<file path="src/rtl/if_stage_pkg.sv">
// Shared fetch-stage definitions: widths, NOP encoding and the fetch FSM states.
// Imported by pc_reg and if_stage.
package if_stage_pkg;

    localparam int INSTRUCTION_LEN = 32;
    localparam int WORD_LEN        = 32;
    localparam int PC_LEN_DEF      = 12;

    localparam logic [INSTRUCTION_LEN-1:0] NOP = '0;

    typedef enum logic [1:0] {
        BOOT = 2'd0,
        RUN  = 2'd1,
        HALT = 2'd2
    } fetch_state_e;

endpackage

</file>
<file path="src/rtl/if_stage_pc_reg.sv">
// Program counter register: synchronous clear, load, hold or wrap-around increment.
// Ports: clk, rst, load_i (take target_i), hold_i (keep value), target_i, pc_o.
module pc_reg
    import if_stage_pkg::*;
#(
    parameter int PC_LEN = PC_LEN_DEF
) (
    input  logic              clk,
    input  logic              rst,
    input  logic              load_i,
    input  logic              hold_i,
    input  logic [PC_LEN-1:0] target_i,
    output logic [PC_LEN-1:0] pc_o
);

    logic [PC_LEN-1:0] pc_q;
    logic [PC_LEN-1:0] pc_d;

    // Load beats hold; plain increment wraps naturally at all-ones.
    always_comb begin
        pc_d = pc_q + 1'b1;
        if (load_i) begin
            pc_d = target_i;
        end else if (hold_i) begin
            pc_d = pc_q;
        end
    end

    always_ff @(posedge clk) begin
        if (rst) begin
            pc_q <= '0;
        end else begin
            pc_q <= pc_d;
        end
    end

    assign pc_o = pc_q;

endmodule

</file>
<file path="src/rtl/if_stage.sv">
// Instruction fetch stage: PC control, IF/ID register and BOOT/RUN/HALT FSM.
// Ports: clk, rst, stall, branch_taken, branch_target, halt_req, imem_addr,
//        imem_data, PR1_instruction, PR1_PC, PR1_valid, halted.
module if_stage
    import if_stage_pkg::*;
#(
    parameter int PC_LEN = PC_LEN_DEF
) (
    input  logic                       clk,
    input  logic                       rst,
    input  logic                       stall,
    input  logic                       branch_taken,
    input  logic [PC_LEN-1:0]          branch_target,
    input  logic                       halt_req,
    output logic [PC_LEN-1:0]          imem_addr,
    input  logic [INSTRUCTION_LEN-1:0] imem_data,
    output logic [INSTRUCTION_LEN-1:0] PR1_instruction,
    output logic [PC_LEN-1:0]          PR1_PC,
    output logic                       PR1_valid,
    output logic                       halted
);

    fetch_state_e               state_q;
    logic                       halted_q;
    logic [INSTRUCTION_LEN-1:0] instr_q;
    logic [PC_LEN-1:0]          pr1_pc_q;
    logic                       valid_q;

    logic              pc_load;
    logic              pc_hold;
    logic [PC_LEN-1:0] pc;

    // PC only advances on a plain RUN fetch; branch loads, all else holds.
    always_comb begin
        pc_load = 1'b0;
        pc_hold = 1'b1;
        if (state_q == RUN) begin
            if (branch_taken) begin
                pc_load = 1'b1;
            end else if (!halt_req && !stall) begin
                pc_hold = 1'b0;
            end
        end
    end

    pc_reg #(
        .PC_LEN   (PC_LEN)
    ) u_pc_reg (
        .clk      (clk),
        .rst      (rst),
        .load_i   (pc_load),
        .hold_i   (pc_hold),
        .target_i (branch_target),
        .pc_o     (pc)
    );

    always_ff @(posedge clk) begin
        if (rst) begin
            state_q  <= BOOT;
            halted_q <= 1'b0;
            instr_q  <= NOP;
            pr1_pc_q <= '0;
            valid_q  <= 1'b0;
        end else begin
            case (state_q)
                BOOT: begin
                    state_q  <= RUN;
                    instr_q  <= NOP;
                    pr1_pc_q <= '0;
                    valid_q  <= 1'b0;
                end
                RUN: begin
                    if (branch_taken) begin
                        instr_q  <= NOP;
                        pr1_pc_q <= '0;
                        valid_q  <= 1'b0;
                    end else if (halt_req) begin
                        state_q  <= HALT;
                        halted_q <= 1'b1;
                        instr_q  <= NOP;
                        pr1_pc_q <= '0;
                        valid_q  <= 1'b0;
                    end else if (!stall) begin
                        instr_q  <= imem_data;
                        pr1_pc_q <= pc;
                        valid_q  <= 1'b1;
                    end
                end
                HALT: begin
                    instr_q  <= NOP;
                    pr1_pc_q <= '0;
                    valid_q  <= 1'b0;
                end
                default: begin
                    state_q  <= BOOT;
                    halted_q <= 1'b0;
                    instr_q  <= NOP;
                    pr1_pc_q <= '0;
                    valid_q  <= 1'b0;
                end
            endcase
        end
    end

    assign imem_addr       = pc;
    assign PR1_instruction = instr_q;
    assign PR1_PC          = pr1_pc_q;
    assign PR1_valid       = valid_q;
    assign halted          = halted_q;

endmodule

</file>
<file path="config.mk">
export PLATFORM = asap7
export DESIGN_NAME = if_stage
export DESIGN_NICKNAME = d
export VERILOG_FILES = /design/src/rtl/if_stage_pkg.sv /design/src/rtl/if_stage_pc_reg.sv /design/src/rtl/if_stage.sv
export SDC_FILE = /design/constraint.sdc
export NUM_CORES = 1
export LEC_CHECK = 0
export BUFFER_PORTS_ARGS = -buffer_cell BUFx2_ASAP7_75t_R
export CAP_MARGIN = 20
export CORE_ASPECT_RATIO = 2
export CORE_MARGIN = 1.5
export CORE_UTILIZATION = 45
export CORNER = TC
export DETAILED_ROUTE_END_ITERATION = 12
export GPL_TIMING_DRIVEN = 0
export PLACE_DENSITY = 0.76
export SYNTH_ARGS = -nofsm -noshare
export SYNTH_HDL_FRONTEND = slang
export SYNTH_SLANG_ARGS = --single-unit
</file>
<file path="constraint.sdc">
# times in ps, capacitances in fF
create_clock -name clk -period 257 [get_ports clk]
set_input_delay 38.55 -clock clk [delete_from_list [all_inputs] [get_ports clk]]
set_output_delay 38.55 -clock clk [all_outputs]
set_load 1 [all_outputs]
</file>
== Yosys cells after proc, flatten, opt, wreduce, memory -nomap -nowiden ==
Index checks and enable logic that the tools add are counted.
Widths: inputs -> output; s select.
Storage, ports and cells
  flip-flop bits (word level): 60
  output and inout port bits: 58
  input port bits: 49
Cells by class
  $add $sub $neg: 1
  reductions and logical operators: 8
  bitwise logic cells: 3
  mux-type cells: 13
  eq/ne operators: 5
Operators with widths (number)
  $mux 12: 2
  $add 12x1->12 const B: 1
  $mux 1: 7
  $ne 2x2->1 const B: 3
  $pmux 2 s3: 1
  $reduce_and 3->1: 2
  $mux 2: 2
  $reduce_or 4->1: 1
  $not 1->1: 3
  $eq 2x1->1 const B: 1
  $eq 2x2->1 const B: 1
  $logic_not 1->1: 2
  $logic_not 2->1: 1
  $pmux 1 s2: 1
  $reduce_or 2->1: 1
  $logic_and 1x1->1: 1

== Logic depth before layout (Yosys ltp) ==
Gate-level depths: netlist (run 1).
  word-level depth: 7
  mapped depth: 6
  depth with buffers taken out: 4

== Hierarchy ==
A second synthesis (run 1) with hierarchy kept.
Second synthesis, totals
  cells, all modules: 307
  area total of the unflattened synthesis: 39.453 µm²
Modules (own cells, without submodules)
  if_stage: cells each 212, times used 1, area each 27.789 µm²
  pc_reg: cells each 95, times used 1, area each 11.664 µm²

== Worst setup path before layout (run 1) ==
OpenSTA, ideal clock, no wires.
  kind: register to register
  start point: register u_pc_reg.pc_q[0], in the netlist u_pc_reg.pc_o[0]
  end point: register u_pc_reg.pc_q[8], in the netlist u_pc_reg.pc_o[8]
  path slack: 4.0 ps
  data arrival time: 246.5 ps
  stages on the path, launching flop included: 5
  cell sequence: DFFHQNx1 OR4x2 OR4x2 OA211x2 AO221x2
Between the ends
  word-level cells in the longest chain between the ends: 3
RTL lines
  start: declaration: RTL line if_stage_pc_reg.sv:16  | logic [PC_LEN-1:0] pc_q;
  start signal: assignment: RTL line if_stage_pc_reg.sv:33  | pc_q <= pc_d;
  $add 12x1->12: RTL line if_stage_pc_reg.sv:21  | pc_d = pc_q + 1'b1;
  $mux 12: RTL line if_stage_pc_reg.sv:24  | end else if (hold_i) begin
  $mux 12: RTL line if_stage_pc_reg.sv:22  | if (load_i) begin
Every way passes these cells. The select of a mux whose other input is x is not followed.
A chain may end at the register's enable or synchronous reset.

== Final worst setup path (run 1) ==
  start point: register u_pc_reg.pc_q[2], in the netlist u_pc_reg.pc_o[2]
  end point: register u_pc_reg.pc_q[8], in the netlist u_pc_reg.pc_o[8]
The elaborated chain is that of the path after synthesis.

==> insert_results.sql, run 1 <==
INSERT INTO impl_metrics (metric_group, metric, value, unit) VALUES
('floorplan', 'boundaryPins', '107', ''),
('critical_path', 'crit_path_end_kind', 'flip-flop', ''),
('global_route', 'grt_start_max_net_pins', '11', ''),
('yosys', 'synth_simple_gate_area_share', '0.247', ''),
('place', 'detailedPlace.worstSlack', '-11.1', 'ps'),
('critical_path', 'critical_path_arrival', '312', 'ps'),
('yosys', 'synth_area_leader_cell', 'DFFHQNx1_ASAP7_75t_R', ''),
('route', 'detail_route.iter0.violations', '108', ''),
('route', 'total_number_of_vias', '3207', ''),
('yosys', 'synth_async_sr_flop_share', '0', ''),
('yosys', 'xor_xnor_cell_area_share_of_the_yosys_netlist', '0.0121', ''),
('sta', 'finalHoldWorstSlack', '7.91', 'ps'),
('yosys', 'ys_ff_latch', '60', ''),
('critical_path', 'worst_ep_required_time', '314', 'ps'),
('clock_network', 'clock_tree_from_tritoncts', 'done', ''),
('critical_path', 'critical_path_class', 'flip-flop to flip-flop', ''),
('sta', 'timing.final.ws_setup', '1.81', 'ps'),
('yosys', 'ys_seq_area_frac', '0.441', ''),
('sta', 'timing.final.crit_share', '0.993', ''),
('yosys', 'synth.most_common_cell', 'INVx1_ASAP7_75t_R', ''),
('route', 'drcViolationCount', '0', ''),
('layout', 'nNetsFinal', '490', ''),
('place', 'gp_congestion', '0.536', ''),
('pwr', 'power-per-cell-area', '11900', 'mW/mm2'),
('yosys', 'synth_compound_gate_area_share', '0.191', ''),
('clock_network', 'htree_num_levels', '3', ''),
('pwr', 'peakVddDrop', '4.37', 'mV'),
('place', 'dpl.cell_count', '519', ''),
('critical_path', 'worst_r2r_startpoint', 'u_pc_reg.pc_o[2]', ''),
('route', 'postRouteAntennaNets', '0', ''),
('layout', 'layout.core_utilization', '0.622', ''),
('yosys', 'synth_cells', '318', ''),
('outcome', 'run_status', 'completed', ''),
('layout', 'antenna_diode_instance_count', '0', ''),
('sta', 'layout_skew', '3.60', 'ps'),
('clock_network', 'worstSkewPairLatency', '61', 'ps'),
('sta', 'fin_crit', '255', 'ps'),
('floorplan', 'core_area', '85.4', 'um2'),
('yosys', 'synth.lib_cells_used.distinct', '27', ''),
('global_route', 'grt_overflow', '0', ''),
('floorplan', 'fp.dieW', '9.64', 'um'),
('sta', 'max_slew_margin', '0.781', ''),
('clock_network', 'cts-root-buf', 'BUFx4_ASAP7_75t_R', ''),
('yosys', 'synth_top_area_frac', '0.441', ''),
('route', 'drt_first_pass_iters', '4', ''),
('yosys', 'mappedNetlistNets', '367', ''),
('job', 'timing.max_cap.violations', '0', ''),
('yosys', 'synthFlopType', 'DFFHQNx1_ASAP7_75t_R', ''),
('global_route', 'global_route_usage_over_all_layers', '0.0772', ''),
('route', 'routed_wire_length_per_instance', '1.81', 'um'),
('clock_network', 'clk_pin_slew_worst_paths', '20', 'ps'),
('sta', 'finalHoldViolCount', '0', ''),
('floorplan', 'die-area', '157', 'um2'),
('route', 'route.detailed.vias_per_inst', '5.92', ''),
('yosys', 'synth_comb_area_leader', 'simple AND/OR/NAND/NOR gates', ''),
('critical_path', 'worst_setup_path_start_kind', 'flip-flop', ''),
('sta', 'rsz0062_at_grt', 'yes', ''),
('sta', 'max_slew.worst_pin.slew', '70.0', 'ps'),
('layout', 'fin_cells', '542', ''),
('floorplan', 'chipHeight', '16.3', 'um'),
('global_route', 'number_of_global_route_vias_before_repair', '3200', ''),
('yosys', 'synth_common_cells', '64 x INVx1_ASAP7_75t_R, 60 x DFFHQNx1_ASAP7_75t_R, 47 x OA211x2_ASAP7_75t_R', ''),
('yosys', 'synth_area_per_cell', '0.125', 'um2'),
('yosys', 'syn_std_cell_area', '39.7', 'um2'),
('critical_path', 'critPathMaxFanout', '6', ''),
('yosys', 'synth_fa_ha_area_frac', '0', ''),
('min_path', 'timing.hold.worst.class', 'primary input to flip-flop', ''),
('sta', 'finalSetupTns', '0', 'ps'),
('clock_network', 'tritoncts.num_buffers', '9', ''),
('min_path', 'hold_path_startpoint', 'branch_target[4]', ''),
('global_route', 'grt_pass1_wl', '1.50', 'mm');
[logic make-up (layout without fill, tap and decap cells)]
group           count (synthesis)  in the layout
buf+inv                        85            213
compound gates                 64             64
flops                          60             60
simple gates                  106            106
xor+xnor                        3              3
[layout by cell type (no fill, tap or decap)]
| cell type | n |
|---|---|
| BUFx10_ASAP7_75t_R | 3 |
| AND2x2_ASAP7_75t_R | 6 |
| OA31x2_ASAP7_75t_R | 1 |
| OA21x2_ASAP7_75t_R | 3 |
| AOI221x1_ASAP7_75t_R | 1 |
| AO31x2_ASAP7_75t_R | 1 |
| NOR3x1_ASAP7_75t_R | 1 |
| AO32x1_ASAP7_75t_R | 3 |
| AND4x1_ASAP7_75t_R | 5 |
| BUFx4_ASAP7_75t_R | 9 |
| INVx2_ASAP7_75t_R | 1 |
| OR2x4_ASAP7_75t_R | 1 |
| OAI21x1_ASAP7_75t_R | 1 |
| INVx1_ASAP7_75t_R | 64 |
| OR4x1_ASAP7_75t_R | 5 |
| OR2x2_ASAP7_75t_R | 35 |
| NAND2x1_ASAP7_75t_R | 14 |
| AND3x1_ASAP7_75t_R | 14 |
| DFFHQNx1_ASAP7_75t_R | 60 |
| AND5x1_ASAP7_75t_R | 4 |
| AO221x2_ASAP7_75t_R | 1 |
| BUFx24_ASAP7_75t_R | 1 |
| AND5x2_ASAP7_75t_R | 1 |
| OR3x1_ASAP7_75t_R | 8 |
| AO21x1_ASAP7_75t_R | 6 |
| INVx3_ASAP7_75t_R | 1 |
| OA211x2_ASAP7_75t_R | 47 |
| OR4x2_ASAP7_75t_R | 3 |
| NOR2x1_ASAP7_75t_R | 8 |
| OR5x2_ASAP7_75t_R | 1 |
| BUFx3_ASAP7_75t_R | 5 |
| BUFx2_ASAP7_75t_R | 129 |
| XNOR2x2_ASAP7_75t_R | 3 |
[timing repair]
| action | CTS | global route |
|---|---|---|
| setup endpoints to repair | 44 | 1 |
| setup buffers | 3 | 2 |
| resized for setup | 1 | 0 |
| pin swaps | 1 | 3 |
| hold buffers | 2 | 0 |
| endpoints found under the hold margin | 2 | 0 |
[per-layer routing]
metal | wire (um) | global-route usage | up-vias
M1 | - | - | 1308
M4 | 73 | 0.0289 | 74
M6 | 0 | 0 | 0
M2 | 324 | 0.135 | 1641
M3 | 502 | 0.168 | 184
M7 | 0 | 0 | -
M5 | 78 | 0.0417 | 0
[through the flow]
stage	power (mW)	cell area (um2)
floorplan	0.352	39.7
global placement	0.379	50.1
detailed placement	0.379	50.1
CTS	0.633	52.9
global route	0.646	53.1
finish	0.629	53.1
[sequential cells by signal (all words and copies together), names as in the netlist]
signal           cells
PR1_valid            1
halted               1
state_q              2
PR1_instruction     32
PR1_PC              12
u_pc_reg.pc_o       12
[worst max-delay path, cell delays in order (launching register included)]
cell and delay [ps]:
DFFHQNx1_ASAP7_75t_R 62, OR4x2_ASAP7_75t_R 58, OR4x2_ASAP7_75t_R 59, OA211x2_ASAP7_75t_R 36, AO221x2_ASAP7_75t_R 35
[cell type report]
cell class	count	area [um2]
multi-input combinational	173	18.1
clock inverter	1	0.0729
timing repair buffer	112	8.24
clock buffer	15	2.11
tap	96	2.80
fill	518	32.3
buffer	20	1.46
inverter	65	2.86
sequential	60	17.5
[power by group]
| group | internal [mW] | switching (mW) |
|---|---|---|
| combinational | 0.0427 | 0.0368 |
| clock | 0.159 | 0.100 |
| sequential | 0.285 | 0.00539 |
| total | 0.487 | 0.143 |
[path summary, 6_finish.rpt]
kind	endpoint	slack (ps)	cells past startpoint
hold reg to reg	halted	61	1
setup / recovery	u_pc_reg.pc_o[8]	2	4
setup reg to reg	u_pc_reg.pc_o[8]	2	4
hold / removal	u_pc_reg.pc_o[4]	8	3
(Power assumes the default switching activity.)
==> inputs of run 2 (changes only) <==
--- a/config.mk
+++ b/config.mk
@@ -8,7 +8,6 @@
 export BUFFER_PORTS_ARGS = -buffer_cell BUFx2_ASAP7_75t_R
 export CAP_MARGIN = 20
 export CORE_ASPECT_RATIO = 2
-export CORE_MARGIN = 1.5
 export CORE_UTILIZATION = 45
 export CORNER = TC
 export DETAILED_ROUTE_END_ITERATION = 12
==> run 2 against run 1 <==
Sequential power about the same. Hold slack worse by 0.32 ps. Combinational power about the same. Total power shrank 5.5%. Final area down 0.58%. Wire length down 6.3%. Register-to-register slack barely moved. Critical path type unchanged.
==> insert_results.sql, run 2 (synthesis results as in run 1) <==
INSERT INTO impl_metrics (metric_group, metric, value, unit) VALUES
('layout', 'fin_cells', '542', ''),
('sta', 'layout_skew', '4.61', 'ps'),
('min_path', 'worst_hold_path.num_cells', '3', ''),
('critical_path', 'critical_path_arrival', '313', 'ps'),
('clock_network', 'tritoncts.num_buffers', '9', ''),
('pwr', 'peakVddDrop', '2.86', 'mV'),
('critical_path', 'worst_path_max_delay_cell', 'DFFHQNx1_ASAP7_75t_R', ''),
('layout', 'layout.core_utilization', '0.618', ''),
('place', 'placement.cell_area', '50.1', 'um2'),
('sta', 'fmaxAchievable', '3910', 'MHz'),
('route', 'routed_wire_length_per_instance', '1.69', 'um'),
('route', 'total_number_of_vias', '3221', ''),
('clock_network', 'cts-root-buf', 'BUFx4_ASAP7_75t_R', ''),
('route', 'drcViolationCount', '0', ''),
('critical_path', 'ff_to_ff_path_depth', '4', ''),
('job', 'timing.max_cap.violations', '0', ''),
('sta', 'rsz0062_at_grt', 'yes', ''),
('critical_path', 'crit_path_end_kind', 'flip-flop', ''),
('critical_path', 'critPathMaxFanout', '6', ''),
('critical_path', 'worstReg2RegEnd', 'u_pc_reg.pc_o[8]', ''),
('critical_path', 'critical_path_class', 'flip-flop to flip-flop', ''),
('critical_path', 'worst_ep_required_time', '314', 'ps'),
('clock_network', 'clk_pin_slew_worst_paths', '21', 'ps'),
('sta', 'finalHoldViolCount', '0', ''),
('floorplan', 'rows', '48', ''),
('critical_path', 'regToRegSetupSlack', '1', 'ps'),
('global_route', 'grt_pass1_wl', '1.45', 'mm'),
('min_path', 'hold_path_startpoint', 'branch_target[4]', ''),
('route', 'top_layer_used', 'M5', ''),
('layout', 'antenna_diode_instance_count', '0', ''),
('layout', 'most-common-layout-cells', '128 x BUFx2_ASAP7_75t_R, 64 x INVx1_ASAP7_75t_R, 60 x DFFHQNx1_ASAP7_75t_R', ''),
('clock_network', 'worstSkewPairLatency', '62', 'ps'),
('global_route', 'global_route_usage_over_all_layers', '0.0871', ''),
('pwr', 'total_leakage_power', '50.1', 'nW'),
('place', 'gp_congestion', '0.537', ''),
('clock_network', 'clock_tree_from_tritoncts', 'done', ''),
('route', 'route.m3.wl', '474', 'um'),
('floorplan', 'core_area', '85.4', 'um2'),
('critical_path', 'worst_r2r_startpoint', 'u_pc_reg.pc_o[2]', ''),
('clock_network', 'htree_num_levels', '3', ''),
('place', 'port-buffer-count', '105', ''),
('critical_path', 'critical_path.most_common_cell', 'OR4x2_ASAP7_75t_R', ''),
('min_path', 'min_to', 'u_pc_reg.pc_o[4]', ''),
('layout', 'final_cell_area', '52.8', 'um2'),
('sta', 'max_slew_margin', '0.781', ''),
('sta', 'finalHoldWorstSlack', '7.59', 'ps'),
('floorplan', 'floorplan.initialDensity', '0.465', ''),
('floorplan', 'chipHeight', '15.3', 'um'),
('sta', 'fin_crit', '256', 'ps'),
('clock_network', 'clkSinkCount', '60', ''),
('route', 'totalWireLength', '917', 'um'),
('sta', 'max_slew.worst_pin.slew', '70.0', 'ps'),
('clock_network', 'clock_tree.buffer_depth', '2', ''),
('route', 'postRouteAntennaNets', '0', ''),
('global_route', 'number_of_global_route_vias_before_repair', '3265', ''),
('place', 'dpl.cell_count', '519', ''),
('layout', 'largest_register_ff_count', '32', ''),
('layout', 'area_delta_synth_final', '33.0', '%'),
('route', 'detail_route.iter0.violations', '68', ''),
('sta', 'setup_violations', '0', ''),
('floorplan', 'die-area', '132', 'um2'),
('route', 'routedLengthm2', '304', 'um'),
('sta', 'maxSlewViolCount', '0', ''),
('critical_path', 'cp_cell_sequence', 'OR4x2, OR4x2, OA211x2, AO221x2', ''),
('sta', 'timing.final.crit_share', '0.996', ''),
('route', 'm4RoutedLength', '67', 'um'),
('layout', 'layout.cells.most_common', 'BUFx2_ASAP7_75t_R', ''),
('route', 'drt_first_pass_iters', '3', ''),
('global_route', 'grt_start_max_net_pins', '11', ''),
('floorplan', 'boundaryPins', '107', ''),
('floorplan', 'fp.dieW', '8.64', 'um'),
('place', 'place.detailed.hpwl', '729', 'um'),
('critical_path', 'crit_path_max_incr_delay', '61', 'ps'),
('min_path', 'timing.hold.worst.class', 'primary input to flip-flop', ''),
('global_route', 'grt_overflow', '0', ''),
('critical_path', 'worst_setup_path_start_kind', 'flip-flop', ''),
('layout', 'nNetsFinal', '490', ''),
('route', 'route.detailed.vias_per_inst', '5.94', ''),
('pwr', 'power-per-cell-area', '11300', 'mW/mm2'),
('outcome', 'run_status', 'completed', ''),
('pwr', 'power.total', '0.595', 'mW'),
('layout', 'layout-drive-gt1-share', '0.565', '');
==> run 2: timing repair <==
item | in CTS | in global routing
gates resized for setup | 1 | 1
setup buffers | 3 | 2
hold buffers | 2 | 0
endpoints found under the hold margin | 2 | 0
pin swaps | 1 | 1
endpoints found under the setup margin | 44 | 2
==> run 2: worst max path at each step <==
stage	slack, ps	end	cells after the start	start
2_1_floorplan	4	u_pc_reg.pc_o[8]	4	u_pc_reg.pc_o[0]
3_3_place_gp	-11	u_pc_reg.pc_o[8]	4	u_pc_reg.pc_o[3]
3_5_place_dp	-13	u_pc_reg.pc_o[8]	4	u_pc_reg.pc_o[3]
4_1_cts	-0.3	u_pc_reg.pc_o[8]	4	u_pc_reg.pc_o[2]
5_1_grt	-2	u_pc_reg.pc_o[8]	4	u_pc_reg.pc_o[2]
6_report	1	u_pc_reg.pc_o[8]	4	u_pc_reg.pc_o[2]
==> run 2: routing by layer <==
layer,GRT usage,vias up
M3,0.190,211
M6,0,0
M4,0.0308,75
M1,-,1308
M7,0,-
M2,0.154,1627
M5,0.0491,0
==> run 2: worst max-delay path, delay by kind of cell (launching register included) <==
kind / cells / cell delay [ps]
AND/OR/NAND/NOR: 2 / 118
AO/OA/AOI/OAI: 2 / 72
flip-flops: 1 / 61
==> run 2: area by class of cell <==
cell class | instances | area, um2
plain buffers | 20 | 1.46
clock buffers | 14 | 1.72
multi-input cells | 173 | 18.1
repair buffers | 112 | 8.24
clock inverters | 2 | 0.146
flip-flops and latches | 60 | 17.5
well taps | 96 | 2.80
inverters | 65 | 2.87
fillers | 501 | 32.6
==> run 2: stage by stage <==
stage / TNS (ps) / setup WS, ps
global route: -2.40 / -2.40
finish: 0 / 1.07
CTS: -0.341 / -0.341
detailed placement: -312 / -12.8
floorplan: 0 / 4.03
global placement: -342 / -11.1
==> run 2: report_power, final <==
part           leakage, nW  internal [mW]  switching (mW)
Combinational         34.5         0.0427          0.0368
Sequential            13.2          0.285         0.00528
Clock                 2.35          0.125          0.0998
